<file path="config.mk">
export PLATFORM = ihp-sg13g2
export DESIGN_NAME = x1_input_conditioner
export DESIGN_NICKNAME = d
export VERILOG_FILES = /design/src/rtl/x1_cond_pkg.sv /design/src/rtl/x1_input_conditioner_sync2.sv /design/src/rtl/x1_input_conditioner.sv
export SDC_FILE = /design/constraint.sdc
export NUM_CORES = 1
export LEC_CHECK = 0
export BUFFER_PORTS_ARGS = -buffer_cell sg13g2_buf_4
export CORE_AREA = 25 25 88 91
export CTS_CLUSTER_DIAMETER = 60
export DETAILED_ROUTE_END_ITERATION = 8
export DIE_AREA = 0 0 113 116
export HOLD_SLACK_MARGIN = 0.05
export PLACE_DENSITY_LB_ADDON = 0.25
export SLEW_MARGIN = 25
export SYNTH_ARGS = -nofsm -noshare
export SYNTH_HDL_FRONTEND = slang
export SYNTH_SLANG_ARGS = --single-unit
</file>
<file path="constraint.sdc">
create_clock -name clk -period 1 [get_ports clk]
set_input_delay 0.2 -clock clk [delete_from_list [all_inputs] [get_ports clk]]
set_output_delay 0.2 -clock clk [all_outputs]
set_load 0.05 [all_outputs]
</file>
<file path="src/rtl/x1_cond_pkg.sv">
// Shared types and defaults for the x1 input conditioner.
package x1_cond_pkg;

  typedef enum logic [1:0] {
    LO_STABLE = 2'd0,
    CHK_HI    = 2'd1,
    HI_STABLE = 2'd2,
    CHK_LO    = 2'd3
  } x1_cond_state_t;

  localparam int X1_DEBOUNCE_DEFAULT = 4;
  localparam int X1_GLITCH_W_DEFAULT = 4;

endpackage

</file>
<file path="src/rtl/x1_input_conditioner_sync2.sv">
// Two-flop synchronizer for a single asynchronous level; resets to 0.
module sync2 (
  input  logic clk,
  input  logic rst,
  input  logic d,
  output logic q
);

  logic s1_r;
  logic s2_r;

  // Shift the pad level through two flops to settle metastability.
  always_ff @(posedge clk) begin
    if (rst) begin
      s1_r <= 1'b0;
      s2_r <= 1'b0;
    end else begin
      s1_r <= d;
      s2_r <= s1_r;
    end
  end

  assign q = s2_r;

endmodule

</file>
<file path="src/rtl/x1_input_conditioner.sv">
// Debounces the raw ui_in[0] pad level into x1 for the Moore sequence machine.
// At chip level: uo_out[4] = x1_rise, uo_out[7:5] = glitch_cnt[2:0].
// Optional feature macro: X1_COND_EDGE_PULSE_EN builds the x1_rise/x1_fall
// edge flops; without it both ports are tied to 0.
module x1_input_conditioner
  import x1_cond_pkg::*;
#(
  parameter int DEBOUNCE_CYCLES = X1_DEBOUNCE_DEFAULT,
  parameter int GLITCH_W        = X1_GLITCH_W_DEFAULT
) (
  input  logic                clk,
  input  logic                rst,
  input  logic                raw_in,
  output logic                x1,
  output logic                x1_rise,
  output logic                x1_fall,
  output logic [GLITCH_W-1:0] glitch_cnt
);

  localparam int CNT_W = $clog2(DEBOUNCE_CYCLES + 1);
  localparam logic [CNT_W-1:0]    CNT_LAST   = CNT_W'(DEBOUNCE_CYCLES - 1);
  localparam logic [CNT_W-1:0]    CNT_ZERO   = {CNT_W{1'b0}};
  localparam logic [GLITCH_W-1:0] GLITCH_MAX = {GLITCH_W{1'b1}};

  if ((DEBOUNCE_CYCLES < 1) || (DEBOUNCE_CYCLES > 255)) begin : g_bad_debounce
    $error("x1_input_conditioner: DEBOUNCE_CYCLES must be in 1..255");
  end

  logic               s2;
  x1_cond_state_t     state_r;
  x1_cond_state_t     state_nxt_s;
  logic [CNT_W-1:0]   cnt_r;
  logic [CNT_W-1:0]   cnt_nxt_s;
  logic [GLITCH_W-1:0] glitch_r;
  logic [GLITCH_W-1:0] glitch_nxt_s;
  logic               glitch_inc_s;
  logic               x1_r;
  logic               x1_nxt_s;

  sync2 u_sync2 (
    .clk (clk),
    .rst (rst),
    .d   (raw_in),
    .q   (s2)
  );

  // Next-state, debounce count, glitch accounting and next x1 level.
  always_comb begin
    state_nxt_s  = state_r;
    cnt_nxt_s    = cnt_r;
    glitch_inc_s = 1'b0;
    case (state_r)
      LO_STABLE: begin
        if (s2) begin
          state_nxt_s = CHK_HI;
          cnt_nxt_s   = CNT_ZERO;
        end else begin
          state_nxt_s = LO_STABLE;
        end
      end
      CHK_HI: begin
        if (!s2) begin
          state_nxt_s  = LO_STABLE;
          glitch_inc_s = 1'b1;
        end else if (cnt_r == CNT_LAST) begin
          state_nxt_s = HI_STABLE;
        end else begin
          cnt_nxt_s = cnt_r + CNT_W'(1);
        end
      end
      HI_STABLE: begin
        if (!s2) begin
          state_nxt_s = CHK_LO;
          cnt_nxt_s   = CNT_ZERO;
        end else begin
          state_nxt_s = HI_STABLE;
        end
      end
      CHK_LO: begin
        if (s2) begin
          state_nxt_s  = HI_STABLE;
          glitch_inc_s = 1'b1;
        end else if (cnt_r == CNT_LAST) begin
          state_nxt_s = LO_STABLE;
        end else begin
          cnt_nxt_s = cnt_r + CNT_W'(1);
        end
      end
      default: begin
        state_nxt_s = LO_STABLE;
        cnt_nxt_s   = CNT_ZERO;
      end
    endcase

    // x1 is high while stable-high or still checking a possible fall.
    x1_nxt_s = (state_nxt_s == HI_STABLE) || (state_nxt_s == CHK_LO);

    // Saturate rather than wrap so a noisy pad never reads as quiet.
    if (glitch_inc_s && (glitch_r != GLITCH_MAX)) begin
      glitch_nxt_s = glitch_r + GLITCH_W'(1);
    end else begin
      glitch_nxt_s = glitch_r;
    end
  end

  // State, counters and the registered x1 level.
  always_ff @(posedge clk) begin
    if (rst) begin
      state_r  <= LO_STABLE;
      cnt_r    <= CNT_ZERO;
      glitch_r <= {GLITCH_W{1'b0}};
      x1_r     <= 1'b0;
    end else begin
      state_r  <= state_nxt_s;
      cnt_r    <= cnt_nxt_s;
      glitch_r <= glitch_nxt_s;
      x1_r     <= x1_nxt_s;
    end
  end

`ifdef X1_COND_EDGE_PULSE_EN
  logic rise_r;
  logic fall_r;

  // One-cycle pulses aligned with the first cycle of the new x1 level.
  always_ff @(posedge clk) begin
    if (rst) begin
      rise_r <= 1'b0;
      fall_r <= 1'b0;
    end else begin
      rise_r <= x1_nxt_s & ~x1_r;
      fall_r <= ~x1_nxt_s & x1_r;
    end
  end

  assign x1_rise = rise_r;
  assign x1_fall = fall_r;
`else
  assign x1_rise = 1'b0;
  assign x1_fall = 1'b0;
`endif

  assign x1         = x1_r;
  assign glitch_cnt = glitch_r;

endmodule

</file>
* Yosys cells after proc, flatten, opt, wreduce, memory -nomap -nowiden
Cells that the tools add are included.
Word-level totals: bits in registers 12, word-level logic and storage cells 39, output and inout bits 7, input bits 3
Cells by class: reductions and logical operators 4, mux-type cells 16, equality and inequality tests 11, add/sub/neg operators 2
Operator list (count):
- $mux 3 | 5
- $pmux 3 s4 | 1
- $eq 2x2->1 const B | 4
- $mux 2 | 4
- $pmux 2 s4 | 1
- $add 4x1->4 const B | 1
- $mux 1 | 4
- $ne 2x1->1 const B | 2
- $ne 2x2->1 const B | 2
- $ne 4x4->1 const B | 1
- $reduce_and 4->1 | 1
- $add 3x1->3 const B | 1
- $eq 3x2->1 const B | 1
- $eq 2x1->1 const B | 1
- $logic_not 2->1 | 1
- $pmux 1 s2 | 1
- $logic_and 1x1->1 | 1
- $logic_or 1x1->1 | 1

* Depth between registers and ports, before layout
Gate-level depths: netlist of run 1.
depth in word-level cells 6, depth in mapped cells 4, depth with buffers taken out 3

* By module
From an unflattened synthesis of run 1, not the netlist that was laid out.
Second synthesis, totals: cell total of the unflattened synthesis 57, area, all modules 965.3 um^2
Modules (own cells, without submodules):
- x1_input_conditioner | area each 841.9 um^2, cells an instance 52, times used 1, sequential area each 440.9 um^2
- sync2 | area each 123.4 um^2, cells an instance 5, times used 1, sequential area each 98.0 um^2

* Least setup slack after synthesis of run 1
OpenSTA, ideal clock, no wires.
path type register -> register, from register state_r[1], to register cnt_r[0], slack -10 ps, path buffers 0, cell stages (with the launch flop) 4, arrival time 885 ps, setup time 124 ps, period minus slack after synthesis 1010 ps, required time 876 ps, path through dfrbpq_1 -> xor2_1 -> mux2_1 -> a21oi_2
Between the ends: word-level cells in the longest chain between the ends 3, elaborated cells on any way between the ends 10, classes of those cells eq/ne: 7; mux: 1; reduce/logical: 2
Ends and longest elaborated chain:
- start, declared | RTL line x1_input_conditioner.sv:30 | x1_cond_state_t state_r;
- start signal, assigned | RTL line x1_input_conditioner.sv:114 | state_r <= state_nxt_s;
- $eq 2x1->1 (tied with other cells) | RTL line x1_input_conditioner.sv:52 | case (state_r)
- $ne 2x1->1 (no line) or $ne 2x2->1 (tied branches)
- $reduce_and 4->1 (no line)
- end signal, assigned | RTL line x1_input_conditioner.sv:115 | cnt_r <= cnt_nxt_s;
- end, declared | RTL line x1_input_conditioner.sv:32 | logic [CNT_W-1:0] cnt_r;
Parallel ways exist; a longest one is shown, timed or not. A chain may end at the register's enable or synchronous reset.

* Worst setup path after layout of run 1
from register u_sync2.s2_r (netlist: u_sync2.q), to register glitch_r[2] (netlist: glitch_cnt[2])
Between the ends: word-level cells in the longest chain between the ends 3, elaborated cells on any way between the ends 4, classes of those cells mux: 3; reduce/logical: 1
Ends and longest elaborated chain:
- start, declared | RTL line x1_input_conditioner_sync2.sv:10 | logic s2_r;
- start signal, assigned | RTL line x1_input_conditioner_sync2.sv:19 | s2_r <= s1_r;
- $mux 1 (on tied branches) | RTL line x1_input_conditioner.sv:80, x1_input_conditioner.sv:62
- $pmux 1 s2 * | RTL line x1_input_conditioner.sv:52
- $logic_and 1x1->1 * | RTL line x1_input_conditioner.sv:99 | if (glitch_inc_s && (glitch_r != GLITCH_MAX)) begin
- end signal, assigned | RTL line x1_input_conditioner.sv:111 | glitch_r <= {GLITCH_W{1'b0}};
- end signal, assigned | RTL line x1_input_conditioner.sv:116 | glitch_r <= glitch_nxt_s;
- end, declared | RTL line x1_input_conditioner.sv:34 | logic [GLITCH_W-1:0] glitch_r;
Mark *: on every way between the ends. The rest lies on a longest branch, timed or not.

==> results of run 1 <==
-- logic make-up (layout without fill, tap and decap cells) --
family          count (synthesis)  after routing
flops                          11             11
other cells                     2             13
xor+xnor                        2              2
mux                             1              1
buf+inv                         8             18
compound gates                 11             11
simple gates                   24             24
-- power by group through the flow --
stage | Combinational (mW) | Sequential, mW | Clock, mW
after global routing | 0.0432 | 0.598 | 0.182
after global placement | 0.0378 | 0.612 | 0
after floorplan | 0.0272 | 0.613 | 0
after CTS | 0.0380 | 0.600 | 0.163
final | 0.0386 | 0.601 | 0.151
after detailed placement | 0.0378 | 0.612 | 0
-- registers in the layout, indices dropped and copies added, names as in the netlist --
| signal | count |
|---|---|
| u_sync2.s1_r | 1 |
| cnt_r | 3 |
| glitch_cnt | 4 |
| u_sync2.q | 1 |
| state_r | 2 |
-- worst max path at each step --
stage | from | to
after floorplan | state_r[1] | cnt_r[0]
after global placement | state_r[1] | glitch_cnt[1]
after detailed placement | u_sync2.q | glitch_cnt[2]
after CTS | u_sync2.q | glitch_cnt[2]
after global routing | u_sync2.q | glitch_cnt[0]
final | u_sync2.q | glitch_cnt[2]
-- area by class of cell --
cell class                 instances  share of cell area (%)
tie                               13                    7.90
multi-input combinational         38                    31.9
sequential                        11                    45.3
inverter                           4                    1.82
clock buffer                       3                    2.28
timing repair buffer              10                    10.3
clock inverter                     1                   0.456
-- metrics by stage --
stage / cell area (um^2) / hold slack (ps)
CTS: 1190 / 176
floorplan: 1070 / 246
detailed placement: 1160 / 254
global placement: 1160 / 254
global route: 1190 / 167
finish: 1190 / 184
-- worst max-delay path, stage by stage, from the launching register on --
cell	delay, ps
dfrbpq_1	220
xnor2_1	220
nand4_1	170
a22oi_1	110
-- cell usage in the layout, fill, tap and decap left out --
| cell type | netlist | routed |
|---|---|---|
| nand3_1 | 1 | 1 |
| tielo | 1 | 2 |
| nand4_1 | 3 | 3 |
| xnor2_1 | 1 | 1 |
| nand2b_1 | 3 | 3 |
| nor3_1 | 4 | 4 |
| buf_4 | 0 | 7 |
| nor2b_1 | 4 | 4 |
| a22oi_1 | 1 | 1 |
| or3_1 | 1 | 1 |
| or2_1 | 1 | 1 |
| inv_1 | 4 | 5 |
| xor2_1 | 1 | 1 |
| buf_1 | 3 | 3 |
| a21oi_1 | 5 | 5 |
| nand2_1 | 3 | 3 |
| dfrbpq_1 | 11 | 10 |
| mux2_1 | 1 | 1 |
| and3_1 | 1 | 1 |
| a21oi_2 | 1 | 1 |
| o21ai_1 | 3 | 3 |
| nor2_1 | 2 | 2 |
| buf_2 | 1 | 3 |
| tiehi | 1 | 11 |
| a21o_1 | 1 | 1 |
| nor4_1 | 1 | 1 |
| dfrbpq_2 | 0 | 1 |
-- Yosys cell counts --
cell       n  area [um^2]
nand3_1    1         9.07
nor2_1     2         14.5
xor2_1     1         14.5
tielo      1         7.26
a22oi_1    1         10.8
buf_2      1         9.07
nor4_1     1         10.9
or2_1      1         9.07
a21oi_1    5         45.4
a21oi_2    1         14.5
and3_1     1         12.7
nand2b_1   3         27.2
tiehi      1         7.26
inv_1      4         21.8
buf_1      3         21.8
nor3_1     4         36.3
mux2_1     1         18.1
nor2b_1    4         36.3
a21o_1     1         12.7
xnor2_1    1         14.5
o21ai_1    3         27.2
nand4_1    3         32.7
dfrbpq_1  11          539
nand2_1    3         21.8
or3_1      1         12.7
-- layer usage --
| metal | vias up | wire length, um | track usage [%] |
|---|---|---|---|
| Metal1 | 235 | - | - |
| Metal2 | 184 | 852 | 4.32 |
| Metal3 | 2 | 689 | 3.14 |
| Metal4 | 0 | 3 | 0 |
| Metal5 | - | 0 | 0 |
==> flow_results.org, run 1 <==
** Logic synthesis
- Synthesis handed over a netlist of 59 instances.
- After Yosys synthesis, and, or, nand and nor cells account for 22.6% of the synthesized area.
- After synthesis, the share of cell area in mux cells is between 1.5 and 2%.
- In this run, synthesis produced a sequential element count of 11.
- For this run, the number of Yosys warnings is 1.
- After synthesis, the largest family of logic cells by area is simple AND/OR/NAND/NOR gates.
- Mapped Avg Cell Area :: 16.7 um^2
- Summed instance area of the synthesized netlist :: 987 um^2
- Sequential element share of the synthesized area :: a little over half
- Synthesis instantiated 25 different standard cells from the library.
- Complex-gate fraction of the synthesized area :: ~11%
- After Yosys synthesis, XOR and XNOR cells account for 2.94% of the synthesized area.

** Clock network
- Total CTS buffers :: 3
- The root buffer cell chosen for the clock tree is buf_2.
- The clock reaches the later pin of the worst-skew pair after 160 ps.
- Number of buffers added to fix hold violations after cts :: 0
- # clock sinks :: 11
- The clock passes through at most 2 buffers.
- Clock transition at the registers of the reported paths :: 60 ps
- Htree depth :: 1
- TritonCTS built the clock tree.
- Post-CTS repair changed the size of 0 cells.
- In this run the post-CTS setup repair buffer count came out at 0.

** Drt
- DR vias/cell :: 5.26
- Wire length per cell after detailed routing :: a little under 20 um
- The first detailed-routing pass took 4 iterations.
- For this block, the initial DRC count from the detailed router was 23.
- Via count :: between 400 and 500
- DR DRC count :: 0
- For this block, the routed nets add up to 1550 um of wire.
- Number of nets with antenna violations after detailed routing :: 0

** Timing
- Post-Route Setup TNS :: 0 ps
- Slew at the pin closest to its max-slew limit :: 231 ps
- Dividing the final minimum period by the clock period gives 85.4%.
- Worst Slack Setup Final :: 146 ps
- Worst slew margin :: 90.8%
- Final clock skew :: 1.02 ps
- Setup repair after global routing left no endpoint under its margin.
- Setup violations remaining at the end of the flow were counted as 0.
- Maximum frequency from static timing analysis :: 1170 MHz
- The number of slew-limit violations in the final report was 0.
- Final-report hold violation count :: 0
- Subtracting the final worst setup slack from the clock period gives 854 ps.
- The max-fanout violation count came to 0.

** Final layout
- Final cell count without fillers :: 80
- Final design utilization :: 29.8%
- Count of nets after finishing :: between 80 and 90
- The repair_antennas step left the layout with diodes totalling 0.
- In the final layout, the share of cells above drive strength 1 is ~15%.
- Registers take 541 um^2.
- Relative to the synthesized area, the layout overhead comes to 21.0%.
- Area of the multi-input gates :: 381 um^2
- Total of fill cells in the finished design :: roughly 280

** Global route
- Entering global routing, the biggest net connects 8 pins.
- The via count of the first global-routing pass came to 433.
- The first global-routing pass estimated ~2500 um of wire.
- For this run the aggregate overflow at the end of global routing stands at 0.
- In the global route stage, overall resource usage came out at 1.84%.
- Number of antenna violations at the first check in global routing :: 0

** Floorplanning
- Tap cells :: 0
- The total area inside the core boundary comes to 4010 um^2.
- Measured along the x axis, the die boundary spans 113 um.
- Total Die Area :: 13,100 um^2
- The initial utilization of the core area, before any placement, comes to 24.6%.
- Total I/O pin count :: 10
- Number of standard-cell rows in the floorplan :: 17
- DIE HEIGHT :: around 120 um

** Place
- Worst slack, placed :: 158 ps
- The wire-length estimate of the detail-placed layout is roughly 1200 um.
- Placer Congestion :: 0.472
- In this run, placement finished with an instance count of 76.
- Port Buffers :: 7

** Critical path
- Startpoint-to-endpoint class of the critical path :: flop to flop
- STA classifies the critical path startpoint as a flop.
- Register-to-Register Setup Slack :: 150 ps
- Launching point of the worst reg2reg path :: u_sync2.q
- The endpoint identified for the worst register-to-register timing path is glitch_cnt[2].
- STA puts the critical path data required time at a little over 1000 ps.
- The worst setup path is captured at a flop.
- The number of cells on the worst reg-to-reg path is 3.
- Of all nets on the critical path, the largest fanout is 5.
- STA puts the critical path data arrival time at 890 ps.

** Power and ir drop
- The share of total power dissipated in the clock network is 19.1%.
- The worst-case IR drop observed on VDD is 9170 uV.
- Summing internal, switching and leakage power gives 0.791 mW.
- Internal power consumption :: 0.672 mW
- Combinational logic is responsible for 4.9% of the overall power.
- Leakage component of the power :: approximately 180 nW
- Sequential cells account for approximately 76% of the total power.
- Switching power summed over all nets :: 0.118 mW
- Fraction of power spent switching nets :: between 10% and 20%
- Dividing total power by cell area gives a power density of 662 nW/um^2.

** Worst hold path
- Along the worst hold path, the cell count comes to 2.
- Hold worst-path end :: u_sync2.s1_r
- The path class of the tightest hold or removal check is input pin to flop.
- Origin of the worst min-delay path :: raw_in

** Run status
- The run finished with clean final reports.

** Run
- Max-capacitance violation count :: 0
(Power assumes the default switching activity.)
==> run 2, diff against run 1 <==
Settings changed: PLACE_DENSITY set to 0.52, PLACE_DENSITY_LB_ADDON 0.25 to not set, SETUP_SLACK_MARGIN set to 0.4.
==> run 2 against run 1 <==
- cell area grew 21%
- die area unchanged
- critical path depth grew 1
- count of clock-buffer cells in the layout did not move
- core utilization rose by 6.1 points
- wire length up 19%
- critical path type unchanged
==> flow_results.org, run 2 (same netlist as run 1, synthesis figures left out) <==
** Clock network
- Total CTS buffers :: 3
- Number of buffers added to fix hold violations after cts :: 0
- Buffer cell driving the clock tree root :: buf_2
- After clock tree synthesis, the clock-pin slew on the worst setup and hold paths is 70 ps.
- The clock reaches the later pin of the worst-skew pair after approximately 170 ps.
- Htree depth :: 1
- Maximum number of buffers from clock root to sink :: 2
- Counting every sink on the clock net gives 11.
- TritonCTS built the clock tree.

** Floorplanning
- Total Die Area :: between 10,000 and 15,000 um^2
- The core region is 4010 um^2.
- The die is approximately 120 um tall.
- Total I/O pin count :: 10
- Tap cells :: 0
- Number of standard-cell rows in the floorplan :: 17
- The floorplan step set the die width to 113 um.
- For this configuration, the core starts out at a cell density of 24.6%.

** Run
- Max-capacitance violation count :: 0

** Place
- The count of buffers added on input and output ports is 7.
- Routability-driven placement finished with a final weighted congestion of 0.472.
- DPL Wire Length :: 1270 um
- Post-place instance area :: ~1200 um^2
- Prior to clock tree synthesis, the placed netlist has a worst setup slack of 180 ps.

** Global route
- In the global route stage, overall resource usage came out at 2.22%.
- The via count of the first global-routing pass came to 540.
- For this run the aggregate overflow at the end of global routing stands at 0.
- Metal4 Resource Use GR :: 0%
- First-pass GRT wire length :: 3140 um
- The layer flagged by global routing as most heavily used is Metal2.
- The number of antenna violations at the first check in global routing was 0.
- In the global route stage, Metal2 resource usage came out at 5.84%.
- Global-route Metal3 utilization :: 3.30%
- Largest net degree at the start of global routing :: 8

** Final layout
- Final design utilization :: 35.9%
- Area grow syn2layout :: 45.8%
- The register with the most flip-flops in the layout has 4 of them.
- Area of the multi-input gates :: between 400 and 500 um^2
- Design Area, Final :: roughly 1400 um^2
- Share of layout cells above drive strength 1 :: 31.6%
- Area occupied by registers :: approximately 560 um^2
- The library cell used most frequently in the layout, excluding fill and tap cells, is buf_1.
- The repair_antennas step left the layout with diodes totalling 0.
- After filler insertion, the fill cell instance count of the layout stands at 263.
- Commonest non-fill, non-tap cells in the layout :: buf_1, tiehi, dfrbpq_2, buf_2
- The final layout contains ~100 nets.

** Worst hold path
- Counting instances, the worst hold path has a depth of 2.
- The path class of the tightest hold or removal check is input pin to flop.

** Timing
- The number of slew-limit violations in the final report is 0.
- Setup violations remaining at the end of the flow were counted as 0.
- Final hold analysis gives a worst-case slack of about 180 ps.
- Number of max-fanout violations in the final report :: 0
- Static timing analysis puts the maximum clock frequency at about 1300 MHz.
- RSZ-0062 raised after global routing :: yes
- The count of endpoints failing hold in the final timing report was 0.
- Headroom to the max-slew limit came out at ~94%.
- The worst path in the final design needs a cycle of 787 ps, including I/O delays and setup.
- For the final database, setup skew stands at 4.64 ps.
- Worst Slack Setup Final :: between 200 and 250 ps
- Dividing the final minimum period by the clock period gives 78.7%.
- Slew at the pin closest to its max-slew limit :: 152 ps
- Post-Route Setup TNS :: 0 ps

** Drt
- In this run, the number of DRC markers left after iteration 0 of detailed routing was 17.
- The routed layout has 497 vias.
- DR vias/cell :: 5.07
- After detailed routing, the number of remaining DRC violations is 0.
- The detail route stage leaves a number of antenna-violating nets equal to 0.
- Dividing the detail-routed wire length by the instance count gives 18.8 um.
- Before antenna repair, the detailed router went through 4 iterations.
- Total routed wirelength :: 1840 um

** Power and ir drop
- Total power per unit cell area :: between 500 and 600 nW/um^2
- Leakage component of the power :: 168 nW
- VDD sags by at most approximately 2300 uV.

** Critical path
- Of all nets on the critical path, the largest fanout is 5.
- Worst setup SP type :: flop
- R2R cell count :: 4
- For the worst setup path, the data required time is 1050 ps.
- Category of the worst setup path capture point :: flop
- The worst setup path is of the flop to flop kind.
- Arrival time at the worst endpoint :: ~830 ps

** Run status
- Outcome :: complete, no violations
run 2: changes by cell type in the layout (fill, tap and decap cells not counted), sizes merged:
cell  before  now
buf       13   31
run 2: power by group:
part / internal, mW / switching [mW] / total (mW)
combinational: 0.0184 / 0.0308 / 0.0492
clock: 0.0630 / 0.0931 / 0.156
sequential: 0.600 / 0.00340 / 0.603
run 2: what timing repair did:
action,in CTS,in global routing
setup buffers,15,3
resized for setup,14,4
pin swaps,5,6
setup endpoints to repair,14,14
run 2: critical path: stages, from the launching register on:
cell      delay, ps
dfrbpq_2        210
xor2_1          120
buf_2           140
o21ai_1          90
nor2b_1         110
run 2: layout make-up:
type                            instances  area share (%)
Sequential cell                        11            38.6
Multi-Input combinational cell         38            29.8
Timing Repair Buffer                   28            21.3
Tie cell                               13            6.56
Clock buffer                            3            1.89
Inverter                                4            1.51
Clock inverter                          1           0.378
run 2: per-layer routing:
layer / part of all wire [%] / wire length, um
Metal2: 60 / 1100
Metal3: 40 / 731
Metal4: 0.43 / 8
Metal5: 0 / 0
run 2: worst paths after layout:
| kind | from | slack (ps) | endpoint |
|---|---|---|---|
| hold / removal | rst | 180 | cnt_r[0] |
| hold reg to reg | u_sync2.s1_r | 270 | u_sync2.q |
| setup / recovery | u_sync2.q | 210 | glitch_cnt[3] |
| setup reg to reg | u_sync2.q | 210 | glitch_cnt[3] |
run 2: per-stage QoR:
stage,power (mW),instances
2_1_floorplan,0.643,70
3_3_place_gp,0.651,76
3_5_place_dp,0.651,76
4_1_cts,0.813,95
5_1_grt,0.843,98
6_report,0.808,98
